$ cat src/rtl/axi4l_pkg.sv
// ---------------------------------------------------------------------------
// axi4l_pkg
// Shared AXI4-Lite definitions for the register initiator:
//   - response codes OKAY / EXOKAY / SLVERR / DECERR
//   - axi4l_init_state_t : initiator FSM state encoding
//   - resp_is_err()      : true for SLVERR and DECERR
// ---------------------------------------------------------------------------
package axi4l_pkg;

    localparam logic [1:0] OKAY   = 2'b00;
    localparam logic [1:0] EXOKAY = 2'b01;
    localparam logic [1:0] SLVERR = 2'b10;
    localparam logic [1:0] DECERR = 2'b11;

    typedef enum logic [2:0] {
        ST_IDLE  = 3'd0,
        ST_WRITE = 3'd1,
        ST_WRESP = 3'd2,
        ST_READ  = 3'd3,
        ST_RDATA = 3'd4
    } axi4l_init_state_t;

    function automatic logic resp_is_err(input logic [1:0] resp);
        return (resp == SLVERR) || (resp == DECERR);
    endfunction

endpackage

$ cat src/rtl/axi4l_reg_initiator.sv
// ---------------------------------------------------------------------------
// axi4l_reg_initiator
// AXI4-Lite master that turns a simple command/response port into single
// AW/W/B or AR/R transactions, one outstanding at a time.
//
// Ports
//   aclk, areset_n           clock, synchronous active-low reset
//   cmd_valid/cmd_ready      command handshake (ready only in IDLE)
//   cmd_we/addr/wdata/wstrb  command payload (we=1 write, we=0 read)
//   rsp_valid                one-cycle completion pulse, no backpressure
//   rsp_rdata/rsp_err        read data (0 for writes/errors), error flag
//   aw*, w*, b*              AXI4-Lite write channels
//   ar*, r*                  AXI4-Lite read channels
//
// Optional build macro
//   AXI4L_INIT_TIMEOUT_EN : abort a transaction after TIMEOUT non-IDLE
//                           cycles with rsp_err=1. Without it the block
//                           waits for the slave indefinitely.
// ---------------------------------------------------------------------------
module axi4l_reg_initiator
    import axi4l_pkg::*;
#(
    parameter int unsigned ADDR_W  = 8,
    parameter logic [2:0]  PROT    = 3'b000,
    parameter int unsigned TIMEOUT = 255
) (
    input  logic              aclk,
    input  logic              areset_n,
    input  logic              cmd_valid,
    output logic              cmd_ready,
    input  logic              cmd_we,
    input  logic [ADDR_W-1:0] cmd_addr,
    input  logic [31:0]       cmd_wdata,
    input  logic [3:0]        cmd_wstrb,
    output logic              rsp_valid,
    output logic [31:0]       rsp_rdata,
    output logic              rsp_err,
    output logic              awvalid,
    input  logic              awready,
    output logic [ADDR_W-1:0] awaddr,
    output logic [2:0]        awprot,
    output logic              wvalid,
    input  logic              wready,
    output logic [31:0]       wdata,
    output logic [3:0]        wstrb,
    input  logic              bvalid,
    input  logic [1:0]        bresp,
    output logic              bready,
    output logic              arvalid,
    input  logic              arready,
    output logic [ADDR_W-1:0] araddr,
    output logic [2:0]        arprot,
    input  logic              rvalid,
    input  logic [31:0]       rdata,
    input  logic [1:0]        rresp,
    output logic              rready
);

    axi4l_init_state_t state_q, state_d;

    logic              cmd_ready_q, cmd_ready_d;
    logic              rsp_valid_q, rsp_valid_d;
    logic [31:0]       rsp_rdata_q, rsp_rdata_d;
    logic              rsp_err_q,   rsp_err_d;
    logic [ADDR_W-1:0] addr_q,      addr_d;
    logic [31:0]       wdata_q,     wdata_d;
    logic [3:0]        wstrb_q,     wstrb_d;
    logic              awvalid_q,   awvalid_d;
    logic              wvalid_q,    wvalid_d;
    logic              bready_q,    bready_d;
    logic              arvalid_q,   arvalid_d;
    logic              rready_q,    rready_d;
    logic              timeout_hit;

`ifdef AXI4L_INIT_TIMEOUT_EN
    localparam int unsigned TMO_BITS = $clog2(TIMEOUT + 1);
    localparam int unsigned CNT_W    = (TMO_BITS < 8)  ? 8  :
                                       (TMO_BITS > 16) ? 16 : TMO_BITS;

    logic [CNT_W-1:0] tmo_cnt_q, tmo_cnt_d;

    // Held at zero while idle so the first busy cycle of every transaction
    // starts counting from zero.
    always_comb begin
        tmo_cnt_d = (state_q == ST_IDLE) ? '0 : tmo_cnt_q + CNT_W'(1);
    end

    always_ff @(posedge aclk) begin
        if (!areset_n) begin
            tmo_cnt_q <= '0;
        end else begin
            tmo_cnt_q <= tmo_cnt_d;
        end
    end

    // Fires during the TIMEOUT-th busy cycle; the abort lands on that edge.
    assign timeout_hit = (state_q != ST_IDLE) &&
                         (tmo_cnt_q == CNT_W'(TIMEOUT - 1));
`else
    assign timeout_hit = 1'b0;
`endif

    // Every output is a flop, so its next value is derived from the next
    // state. cmd_ready is suppressed while the response pulse is out so a
    // new command is only taken the cycle after rsp_valid.
    always_comb begin
        state_d     = state_q;
        addr_d      = addr_q;
        wdata_d     = wdata_q;
        wstrb_d     = wstrb_q;
        awvalid_d   = 1'b0;
        wvalid_d    = 1'b0;
        arvalid_d   = 1'b0;
        rsp_valid_d = 1'b0;
        rsp_err_d   = rsp_err_q;
        rsp_rdata_d = rsp_rdata_q;

        unique case (state_q)
            ST_IDLE: begin
                if (cmd_valid && cmd_ready_q) begin
                    addr_d  = cmd_addr;
                    wdata_d = cmd_wdata;
                    wstrb_d = cmd_wstrb;
                    if (cmd_we) begin
                        state_d   = ST_WRITE;
                        awvalid_d = 1'b1;
                        wvalid_d  = 1'b1;
                    end else begin
                        state_d   = ST_READ;
                        arvalid_d = 1'b1;
                    end
                end
            end
            ST_WRITE: begin
                // AW and W retire independently; move on once both are gone.
                awvalid_d = awvalid_q && !awready;
                wvalid_d  = wvalid_q  && !wready;
                if (!awvalid_d && !wvalid_d) begin
                    state_d = ST_WRESP;
                end
            end
            ST_WRESP: begin
                if (bvalid && bready_q) begin
                    state_d     = ST_IDLE;
                    rsp_valid_d = 1'b1;
                    rsp_err_d   = resp_is_err(bresp);
                    rsp_rdata_d = '0;
                end
            end
            ST_READ: begin
                arvalid_d = arvalid_q && !arready;
                if (!arvalid_d) begin
                    state_d = ST_RDATA;
                end
            end
            ST_RDATA: begin
                if (rvalid && rready_q) begin
                    state_d     = ST_IDLE;
                    rsp_valid_d = 1'b1;
                    rsp_err_d   = resp_is_err(rresp);
                    rsp_rdata_d = resp_is_err(rresp) ? 32'h0 : rdata;
                end
            end
            default: begin
                state_d = ST_IDLE;
            end
        endcase

        // A real completion in the same cycle takes precedence over abort.
        if (timeout_hit && !rsp_valid_d) begin
            state_d     = ST_IDLE;
            awvalid_d   = 1'b0;
            wvalid_d    = 1'b0;
            arvalid_d   = 1'b0;
            rsp_valid_d = 1'b1;
            rsp_err_d   = 1'b1;
            rsp_rdata_d = '0;
        end

        cmd_ready_d = (state_d == ST_IDLE) && !rsp_valid_d;
        bready_d    = (state_d == ST_WRESP);
        rready_d    = (state_d == ST_RDATA);
    end

    always_ff @(posedge aclk) begin
        if (!areset_n) begin
            state_q     <= ST_IDLE;
            cmd_ready_q <= 1'b0;
            rsp_valid_q <= 1'b0;
            rsp_rdata_q <= '0;
            rsp_err_q   <= 1'b0;
            addr_q      <= '0;
            wdata_q     <= '0;
            wstrb_q     <= '0;
            awvalid_q   <= 1'b0;
            wvalid_q    <= 1'b0;
            bready_q    <= 1'b0;
            arvalid_q   <= 1'b0;
            rready_q    <= 1'b0;
        end else begin
            state_q     <= state_d;
            cmd_ready_q <= cmd_ready_d;
            rsp_valid_q <= rsp_valid_d;
            rsp_rdata_q <= rsp_rdata_d;
            rsp_err_q   <= rsp_err_d;
            addr_q      <= addr_d;
            wdata_q     <= wdata_d;
            wstrb_q     <= wstrb_d;
            awvalid_q   <= awvalid_d;
            wvalid_q    <= wvalid_d;
            bready_q    <= bready_d;
            arvalid_q   <= arvalid_d;
            rready_q    <= rready_d;
        end
    end

    assign cmd_ready = cmd_ready_q;
    assign rsp_valid = rsp_valid_q;
    assign rsp_rdata = rsp_rdata_q;
    assign rsp_err   = rsp_err_q;
    assign awvalid   = awvalid_q;
    assign awaddr    = addr_q;
    assign awprot    = PROT;
    assign wvalid    = wvalid_q;
    assign wdata     = wdata_q;
    assign wstrb     = wstrb_q;
    assign bready    = bready_q;
    assign arvalid   = arvalid_q;
    assign araddr    = addr_q;
    assign arprot    = PROT;
    assign rready    = rready_q;

endmodule

$ cat config.mk
export PLATFORM = ihp-sg13g2
export DESIGN_NAME = axi4l_reg_initiator
export DESIGN_NICKNAME = d
export VERILOG_FILES = /design/src/rtl/axi4l_pkg.sv /design/src/rtl/axi4l_reg_initiator.sv
export SDC_FILE = /design/constraint.sdc
export NUM_CORES = 1
export LEC_CHECK = 0
export ABC_AREA = 1
export BUFFER_PORTS_ARGS = -buffer_cell sg13g2_buf_2
export CAP_MARGIN = 15
export CORE_ASPECT_RATIO = 0.6
export CORE_MARGIN = 22
export CORE_UTILIZATION = 49
export CTS_CLUSTER_DIAMETER = 60
export DETAILED_ROUTE_END_ITERATION = 12
export HOLD_SLACK_MARGIN = 0.08
export PLACE_DENSITY = 0.84
export SYNTH_ARGS = -nofsm -noshare
export SYNTH_HDL_FRONTEND = slang
export SYNTH_SLANG_ARGS = --single-unit
$ cat constraint.sdc
create_clock -name aclk -period 1.05 [get_ports aclk]
set_input_delay 0.21 -clock aclk [delete_from_list [all_inputs] [get_ports aclk]]
set_output_delay 0.21 -clock aclk [all_outputs]
set_load 0.1 [all_outputs]
After elaboration in Yosys (flattened, before gate mapping)
Index checks and enable logic that the tools add are counted.
Widths: inputs -> output; s select.
{"block": "totals", "input_bits": 89, "elab_cells": 70, "output_inout_bits": 98, "regBits": 87}
{"block": "op_classes", "reduce_logical": 21, "mux": 24, "eq_ne": 12}
{"op": "$mux 32", "count": 3}
{"op": "$pmux 32 s2", "count": 1}
{"op": "$mux 3", "count": 5}
{"op": "$pmux 3 s5", "count": 1}
{"op": "$pmux 1 s2", "count": 5}
{"op": "$eq 3x2->1 const B", "count": 3}
{"op": "$eq 2x2->1 const B", "count": 4}
{"op": "$logic_and 1x1->1", "count": 8}
{"op": "$mux 1", "count": 8}
{"op": "$eq 3x3->1 const B", "count": 2}
{"op": "$logic_not 1->1", "count": 6}
{"op": "$logic_not 3->1", "count": 2}
{"op": "$ne 2x2->1 const B", "count": 2}
{"op": "$eq 3x1->1 const B", "count": 1}
{"op": "$reduce_and 3->1", "count": 1}
{"op": "$logic_or 1x1->1", "count": 2}
{"op": "$mux 2", "count": 1}
{"op": "$reduce_and 2->1", "count": 1}
{"op": "$reduce_bool 2->1", "count": 1}

Depth between registers and ports, before layout
Gate-level depths: netlist (run 1).
{"block": "depth", "depth_word": 8, "depth_mapped": 9, "ltp_nobuf": 8}

Least setup slack after synthesis (run 1)
OpenSTA, ideal clock, no wires.
{"block": "synth_path", "path_type": "register to register", "start": "reg state_q[2]", "end": "reg rsp_rdata_q[10] (netlist: rsp_rdata[10])", "path_stages_with_launch": 6, "period_less_slack_ns": 1.288, "n_path_buf": 1, "required_ns": 0.931, "setup_time_ns": 0.119, "t_arrival_ns": 1.169, "setup_slack_ns": -0.238, "cell_sequence": "dfrbpq_1 -> nand3_1 -> a21oi_2 -> buf_8 -> nand2_2 -> nand2_2"}
{"block": "synth_between", "elab_chain_len": 3, "elab_cells_between_ends": 7, "classes_between": "eq/ne: 4; mux: 1; reduce/logical: 2"}
{"item": "from (decl)", "line": "axi4l_reg_initiator.sv:59", "rtl": "axi4l_init_state_t state_q, state_d;"}
{"item": "from (signal assigned)", "line": "axi4l_reg_initiator.sv:201", "rtl": "state_q <= state_d;"}
{"item": "$eq 3x3->1 or $eq 3x2->1 (tied branches)", "line": "axi4l_reg_initiator.sv:118", "rtl": "unique case (state_q)"}
{"item": "$ne 2x2->1 (no source line) or $reduce_bool 2->1 (tied branches)"}
{"item": "$reduce_and 3->1 (no source line)"}
{"item": "to (signal assigned)", "line": "axi4l_reg_initiator.sv:204", "rtl": "rsp_rdata_q <= rsp_rdata_d;"}
{"item": "to (decl)", "line": "axi4l_reg_initiator.sv:63", "rtl": "logic [31:0] rsp_rdata_q, rsp_rdata_d;"}
Parallel ways exist; a longest one is shown, timed or not.
A chain may end at the register's enable or synchronous reset.

Final worst setup path (run 1)
{"block": "layout_path", "start": "reg state_q[0]", "end": "reg rsp_rdata_q[16] (netlist: rsp_rdata[16])"}
The elaborated chain is that of the path after synthesis.

==> results of run 1 <==
## how the worst max path moves through the flow
stage	to	depth (start not counted)
after floorplan	rsp_rdata[10]	8
after global placement	rsp_rdata[31]	9
after detailed placement	rsp_rdata[18]	10
after CTS	rsp_rdata[11]	10
after global routing	rsp_rdata[18]	8
final	rsp_rdata[16]	8
## cell usage in the layout (no fill, tap or decap), drive strengths merged
cell / instances
dfrbpq: 86
tiehi: 86
o21ai: 47
nand2: 113
nand2b: 4
nor3: 4
tielo: 6
nor2: 10
a21oi: 47
inv: 64
and2: 1
nand3: 8
buf: 264
nor2b: 34
## metal layers
layer | share of wire | wire length, um | global-route usage | up-vias
Metal1 | - | - | - | 2007
Metal2 | 0.57 | 10700 | 0.228 | 1625
Metal3 | 0.41 | 7570 | 0.132 | 64
Metal4 | 0.019 | 359 | 0 | 0
Metal5 | 0 | 0 | 0 | -
## worst max-delay path, delay by kind of cell (launching register included)
kind | cells | cell delay, ns
buffers and inverters | 3 | 0.32
AND/OR/NAND/NOR | 4 | 0.27
flip-flops | 1 | 0.21
AO/OA/AOI/OAI | 1 | 0.12
## power groups by stage
stage	Clock (uW)	Sequential, uW	Combinational [uW]
global placement	0	4830	1590
finish	3340	4810	1670
floorplan	0	5530	511
detailed placement	0	4850	1620
CTS	3400	4810	1630
global route	3510	4820	1750
## flip-flops by register name, summed over array words and instances (netlist names)
name and count:
rsp_rdata 32, wdata 32, araddr 8, wstrb 4, state_q 3, arvalid 1, awvalid 1, bready 1
cmd_ready 1, rsp_err 1, rsp_valid 1, wvalid 1
## logic make-up (layout without fill, tap and decap cells)
family                 after synthesis  in the layout  share of synthesized area
AND/OR/NAND/NOR                    174            174                      0.215
other                                2             92                    0.00197
buffers and inverters               94            328                     0.0931
AO/OA/AOI/OAI                       94             94                      0.117
flip-flops                          86             86                      0.573
## layout make-up
cell class,count,area (um2)
Sequential cell,86,4220
Timing Repair Buffer,247,2480
Clock inverter,10,54.4
Tie cell,92,668
Multi-Input combinational cell,268,2510
Inverter,54,299
Clock buffer,17,749
Fill cell,602,3340
## stage by stage
step / hold slack [ns] / cells / TNS [ns]
2_1_floorplan: 0.332 / 540 / -0.331
3_3_place_gp: 0.275 / 731 / 0
3_5_place_dp: 0.278 / 732 / -1.98
4_1_cts: 0.102 / 761 / 0
5_1_grt: 0.102 / 774 / -1.21
6_report: 0.117 / 774 / 0
## repair_timing
| action | 4_1_cts | 5_1_grt |
|---|---|---|
| pin swaps | 2 | 4 |
| setup endpoints to repair | 31 | 53 |
| gates resized for setup | 10 | 31 |
| setup buffers | 2 | 13 |
==> flow_summary_export.csv, run 1 <==
group,metric,value,unit
sta,setup_viol,0,
sta,drv_fanout,1,
setup_path,worst-r2r-cell-count,8,
clock_tree,cts_tree,"built",
synth,yosys_warnings,1,
floorplan,initial_core_util,0.513,
pwr,switchingPower,2370,uW
place,dpl_worst_slack,-0.195,ns
place,place_congestion,0.581,
pwr,p_total,9820,uW
clock_tree,holdBufCountCts,0,
flow_run,maxCapViolCount,0,
pwr,seqPwrFrac,0.490,
synth,yosys_most_used_dff,"dfrbpq_1",
setup_path,startpoint,"state_q[0]",
cells_and_area,nets,855,
setup_path,r2r_end,"rsp_rdata[16]",
setup_path,r2r_slack,0.02,ns
routing,ant_nets,0,
cells_and_area,final_util,0.767,
floorplan,row_count,24,
clock_tree,cts_inserted_buffers,17,
routing,routed-via-count,3696,
place,place_area,0.00982,mm2
clock_tree,htree_levels,4,
setup_path,slowest_stage,"dfrbpq_2",
worst_hold_path,min_to,"wdata[17]",
routing,detail_route.iter0.violations,200,
synth,synth.area.top_cells,"dfrbpq_1, nand2_2, o21ai_1",
grt,grt_usage,0.0870,
clock_tree,root_buffer,"buf_8",
status,status,"finished with violations",
floorplan,coreArea,0.0143,mm2
pwr,clockPowerShare,0.340,
clock_tree,clk_pin_slew,0.03,ns
pwr,powerDensity,893,mW/mm2
routing,totalWireLength,18700,um
setup_path,path_cells,"nor2_2, nand3_1, buf_1, a21oi_2, buf_8, buf_16, nand2_2, nand2_2",
synth,synth_largest_area_cell,"dfrbpq_1",
grt,grt_max_degree,17,
place,place_hpwl,15100,um
worst_hold_path,min-delay-start,"cmd_wdata[17]",
sta,skew,0.00564,ns
synth,synth_seq_area_share,0.573,
pwr,p_int,7450,uW
setup_path,worstReg2RegStart,"state_q[0]",
sta,slew-limit-headroom,0.908,
synth,yosysMostFrequentCell,"dfrbpq_1",
setup_path,crit_path_start_kind,"flip-flop",
sta,hold_viol_final,0,
clock_tree,cts.path.max_buffers,2,
sta,finalWorstSetupSlack,0.0175,ns
floorplan,dieArea,0.0281,mm2
setup_path,crit_top_cell,"nand2_2",
pwr,power_switching_share,0.241,
cells_and_area,final_cell_area,0.0110,mm2
synth,synth_cell_types,21,
sta,min_period,1.03,ns
synth,synth.avg_cell_area,16.3,um2
setup_path,crit_path_max_incr_delay,0.21,ns
place,port_buffers,178,
floorplan,die_h,139,um
sta,slew_viol_final,0,
synth,netlist_area,0.00735,mm2
routing,dr.pass1.iters,4,
floorplan,tap_cells,0,
synth,synthTopCellsByCount,"dfrbpq_1, nand2_2, inv_1, nand2_1, o21ai_1",
cells_and_area,antenna_cells,0,
worst_hold_path,hold_depth,3,
routing,viasPerCell,4.78,
grt,grt_pass1_vias,3853,
setup_path,critical_path_arrival,1.21,ns
sta,clock.fmax,968,MHz
synth,netlist.area_leader.share,0.573,
setup_path,cp_max_fo,8,
worst_hold_path,hp-class,"input port to flip-flop",
pwr,p_leak,0.304,uW
grt,antenna_found_initial,0,
setup_path,path_class,"flip-flop to flip-flop",
cells_and_area,layout-area-overhead-vs-synth,49.5,%
setup_path,endpoint_kind,"flip-flop",
clock_tree,clkSinkCount,86,
floorplan,die_w,202,um
sta,fin_crit_sh,0.983,
pwr,peakVddDrop,21.1,mV
synth,synth_cells,450,
status,violations,"max-fanout violations",
setup_path,cp.required,1.23,ns
clock_tree,clk-insertion-delay-late,0.29,ns
routing,drc_errors,0,
grt,grt_overflow,0,
routing,post_drt_wl_per_cell,24.1,um
cells_and_area,layout-drive-gt1-share,0.416,
synth,synth-seq-cells,86,
grt,grt_pass1_wl,27300,um
sta,tightest_slew,0.231,ns
pwr,comb_power_share,0.170,
floorplan,io_pins,187,
sta,rsz0062_at_grt,"true",
No activity file was read; power rests on OpenSTA's default activity.
==> run 2: changes to the inputs <==
Settings changed: ABC_AREA 1 to default, PLACE_DENSITY 0.84 to 0.83.
==> flow_summary_export.csv, run 2 <==
group,metric,value,unit
setup_path,cp_num_buf_inv,2,
cells_and_area,layout-area-overhead-vs-synth,49.6,%
sta,slew-limit-headroom,0.907,
grt,grt_max_degree,17,
grt,grt_pass1_vias,3667,
cells_and_area,final_common_cell,"buf_2",
setup_path,slowest_stage,"or4_2",
setup_path,cp_max_fo,8,
floorplan,dieArea,0.0283,mm2
synth,synth_cell_types,27,
setup_path,path_class,"flip-flop to flip-flop",
synth,netlist.area_leader.share,0.567,
clock_tree,htree_levels,4,
synth,yosys_warnings,1,
status,violations,"max-fanout violations",
synth,synth_cells,404,
worst_hold_path,hp-class,"input port to flip-flop",
routing,totalWireLength,18100,um
setup_path,cp_top_family,"simple AND/OR/NAND/NOR gates",
sta,clock.fmax,975,MHz
clock_tree,clk-insertion-delay-late,0.29,ns
cells_and_area,nets,811,
floorplan,io_pins,187,
floorplan,row_count,25,
clock_tree,cts_tree,"built",
cells_and_area,multi_input_area,0.00282,mm2
routing,detail_route.iter0.violations,157,
sta,hold_viol_final,0,
synth,synth-seq-cells,86,
status,status,"finished with violations",
synth,synth_largest_area_cell,"dfrbpq_1",
sta,slew_viol_final,0,
clock_tree,root_buffer,"buf_8",
routing,viasPerCell,4.88,
cells_and_area,antenna_cells,0,
grt,antenna_found_initial,0,
place,place_congestion,0.597,
setup_path,endpoint_kind,"flip-flop",
setup_path,crit_path_start_kind,"flip-flop",
clock_tree,cts_inserted_buffers,17,
synth,synthTopCellsByCount,"nand2_1, dfrbpq_1, and2_1",
clock_tree,clkSinkCount,86,
grt,grt_usage,0.0837,
sta,timing.hold.ws,0.0924,ns
place,place_hpwl,14500,um
synth,yosysMostFrequentCell,"nand2_1",
cells_and_area,seq_area,0.00422,mm2
place,dp.cells,682,
sta,min_period,1.03,ns
grt,grt_pass1_wl,26200,um
sta,setup_viol,0,
pwr,peakVddDrop,13.4,mV
flow_run,maxCapViolCount,0,
floorplan,tap_cells,0,
synth,netlist_area,0.00742,mm2
grt,grt_overflow,0,
floorplan,coreArea,0.0150,mm2
setup_path,crit_top_cell,"nand2_2",
floorplan,die_h,139,um
setup_path,path_cells,"nand2_2, or4_2, buf_8, buf_1, nand2_2, a21oi_1",
setup_path,worst-r2r-cell-count,6,
floorplan,die_w,203,um
clock_tree,cts.path.max_buffers,2,
synth,synth.area.top_cells,"dfrbpq_1, nand2_1, and2_1",
sta,drv_fanout,1,
clock_tree,clk_pin_slew,0.03,ns
sta,skew,0.00476,ns
pwr,powerDensity,818,mW/mm2
routing,ant_nets,0,
place,port_buffers,178,
sta,fin_crit_sh,0.977,
synth,synth_seq_area_share,0.567,
setup_path,crit_path_max_incr_delay,0.30,ns
routing,dr.pass1.iters,4,
floorplan,initial_core_util,0.496,
routing,post_drt_wl_per_cell,24.8,um
cells_and_area,layout-drive-gt1-share,0.379,
setup_path,cp.depth,6,
routing,routed-via-count,3562,
synth,yosys_most_used_dff,"dfrbpq_1",
setup_path,cp.required,1.22,ns
worst_hold_path,hold_depth,3,
pwr,p_leak,0.335,uW
synth,synth.avg_cell_area,18.4,um2
sta,tightest_slew,0.232,ns
cells_and_area,instances_no_fill,730,
routing,drc_errors,0,
cells_and_area,layout_common_cells,"buf_2, tiehi, dfrbpq_1",
setup_path,critical_path_arrival,1.20,ns
cells_and_area,nFillCells,650,
## run 2: worst paths after layout
path / start / to / slack (ns)
worst max-delay path: cmd_ready / wdata[20] / 0.02
worst min-delay path: cmd_addr[0] / araddr[0] / 0.09
worst min register to register: wdata[7] / wdata[7] / 0.29
worst max register to register: cmd_ready / wdata[20] / 0.02
## run 2: stage by stage
step / cell area [um2] / TNS [ns] / utilization / setup WS, ns / power [uW]
4_1_cts: 11000 / -0.00374 / 0.734 / -0.00374 / 9110
5_1_grt: 11100 / -0.0313 / 0.742 / -0.0125 / 9350
3_5_place_dp: 9900 / -0.100 / 0.662 / -0.0176 / 5710
6_report: 11100 / 0 / 0.742 / 0.0240 / 9090
2_1_floorplan: 8410 / -5.22 / - / -0.134 / 5490
3_3_place_gp: 9900 / -0.0401 / 0.662 / -0.00594 / 5680
## run 2: cell families after synthesis
logic type	after synthesis	share of synthesized area
DFF	86	0.567
muxes	34	0.0836
AOI/OAI and AO/OA	54	0.0674
buffers and inverters	44	0.0716
other	2	0.00196
and+or+nand+nor	184	0.208
## run 2: layout make-up
cell class / count / share of cell area
repair buffers: 251 / 0.233
tie cells: 92 / 0.0601
clock buffers: 17 / 0.0675
inverters: 2 / 0.00114
clock inverters: 10 / 0.00490
flip-flops and latches: 86 / 0.380
multi-input cells: 272 / 0.254
## run 2: routing by layer
layer	vias to the layer above	GRT usage	share of wire	wire (um)
Metal5	-	0	0.00039	7
Metal4	4	0	0.016	297
Metal3	62	0.131	0.43	7800
Metal2	1570	0.214	0.55	10000
Metal1	1926	-	-	-
## run 2: repair_timing
action,in CTS,in global routing
hold buffers,16,4
endpoints found under the setup margin,4,42
pin swaps,0,3
setup buffers,1,0
gates resized for setup,1,10
hold endpoints to repair,16,4
## run 2: worst register-to-register path, stage by stage (launching register included)
cell	delay, ns
dfrbpq_2	0.19
nand2_2	0.07
or4_2	0.30
buf_8	0.12
buf_1	0.11
nand2_2	0.05
a21oi_1	0.07
## run 2: report_power, final
group	total, uW	internal [uW]	switching (uW)
clock network	3340	2310	1040
registers	4640	4590	52.5
logic	1110	341	764
==> run 3: changes to the inputs <==
Settings changed: CORE_UTILIZATION 49 to 42, PLACE_DENSITY 0.83 to 0.73.
==> flow_summary_export.csv, run 3 (same netlist as run 2, synthesis figures left out) <==
group,metric,value,unit
setup_path,cp_max_fo,7,
grt,grt_pass1_vias,3810,
cells_and_area,layout_common_cells,"buf_2, tiehi, dfrbpq_1",
sta,drv_fanout,1,
floorplan,coreArea,0.0175,mm2
floorplan,die_w,216,um
routing,viasPerCell,4.75,
setup_path,cp.required,1.22,ns
floorplan,io_pins,187,
routing,dr.pass1.iters,4,
sta,slew_viol_final,0,
grt,grt_usage,0.0775,
cells_and_area,nFillCells,848,
pwr,powerDensity,807,mW/mm2
clock_tree,clk-insertion-delay-late,0.30,ns
grt,grt_overflow,0,
floorplan,initial_core_util,0.425,
clock_tree,cts_tree,"built",
clock_tree,cts.path.max_buffers,2,
sta,slew-limit-headroom,0.906,
sta,rsz0062_at_grt,"true",
sta,tightest_slew,0.235,ns
setup_path,worstReg2RegStart,"state_q[1]",
routing,drc_errors,0,
floorplan,die_h,147,um
sta,setup_viol,0,
clock_tree,cts_inserted_buffers,17,
flow_run,maxCapViolCount,0,
place,port_buffers,178,
routing,wl_metal2,10300,um
sta,fin_crit_sh,0.958,
sta,min_period,1.01,ns
grt,grt_max_degree,17,
sta,clock.fmax,994,MHz
clock_tree,htree_levels,4,
worst_hold_path,hp-class,"input port to flip-flop",
routing,post_drt_wl_per_cell,25.0,um
status,violations,"max-fanout violations",
grt,grt_pass1_wl,27100,um
cells_and_area,layout-area-overhead-vs-synth,54.0,%
clock_tree,clk_pin_slew,0.03,ns
cells_and_area,antenna_cells,0,
routing,ant_nets,0,
place,place_congestion,0.569,
cells_and_area,nets,819,
routing,totalWireLength,18600,um
floorplan,tap_cells,0,
routing,routed-via-count,3530,
clock_tree,root_buffer,"buf_8",
pwr,p_leak,0.475,uW
place,place_hpwl,14700,um
pwr,p_total,9230,uW
worst_hold_path,min-delay-start,"cmd_wdata[0]",
routing,wl_metal4,71,um
floorplan,row_count,27,
sta,hold_viol_final,0,
sta,timing.hold.ws,0.0929,ns
status,status,"finished with violations",
grt,antenna_found_initial,0,
pwr,peakVddDrop,17.0,mV
cells_and_area,final_common_cell,"buf_2",
floorplan,dieArea,0.0317,mm2
routing,routed-wl-metal3,8160,um
routing,detail_route.iter0.violations,152,
sta,skew,0.00827,ns
setup_path,path_class,"flip-flop to flip-flop",
clock_tree,clkSinkCount,86,
setup_path,endpoint_kind,"flip-flop",
cells_and_area,layout-drive-gt1-share,0.393,
setup_path,startpoint,"state_q[1]",
setup_path,crit_path_start_kind,"flip-flop",
setup_path,critical_path_arrival,1.18,ns
## run 3: path summary, 6_finish.rpt
check	endpoint	slack, ns	cells after the start
min reg2reg	wdata[12]	0.29	2
max reg2reg	rsp_rdata[15]	0.04	6
min	wdata[0]	0.09	3
max	rsp_rdata[15]	0.04	6
## run 3: critical path: stages (launching register included)
cell      delay [ns]
dfrbpq_2        0.19
buf_2           0.08
nand3b_1        0.12
a21oi_2         0.14
buf_8           0.13
buf_16          0.08
mux2_1          0.15
## run 3: area by class of cell
| type | count | area (um2) | share of cell area |
|---|---|---|---|
| Sequential cell | 86 | 4220 | 0.369 |
| Multi-Input combinational cell | 272 | 2860 | 0.250 |
| Timing Repair Buffer | 259 | 2830 | 0.247 |
| Clock buffer | 22 | 786 | 0.0687 |
| Tie cell | 92 | 668 | 0.0584 |
| Clock inverter | 10 | 54.4 | 0.00476 |
| Inverter | 2 | 12.7 | 0.00111 |
## run 3: report_power, final
group	total, uW	internal (uW)	switching, uW
combinational	1150	370	776
sequential	4640	4590	51.4
clock	3440	2360	1080
total	9230	7320	1910
## run 3: metal layers
layer,track usage,share of wire
Metal2,0.193,0.56
Metal3,0.124,0.44
Metal4,0,0.0038
Metal5,0,0
## run 3: through the flow
stage	TNS [ns]	utilization	setup slack, ns	std cells	area [um2]
2_1_floorplan	-5.22	-	-0.134	494	8410
3_3_place_gp	-0.137	0.572	-0.0400	680	10000
3_5_place_dp	-0.334	0.572	-0.0489	680	10000
4_1_cts	0	0.643	0.00501	735	11200
5_1_grt	-0.0298	0.654	-0.0129	743	11400
6_report	0	0.654	0.0440	743	11400
## run 3: what timing repair did
| action | in CTS | in global routing |
|---|---|---|
| hold buffers | 21 | 5 |
| pin swaps | 1 | 3 |
| setup buffers | 2 | 4 |
| gates resized for setup | 7 | 20 |
| endpoints found under the hold margin | 21 | 5 |
| endpoints found under the setup margin | 24 | 64 |
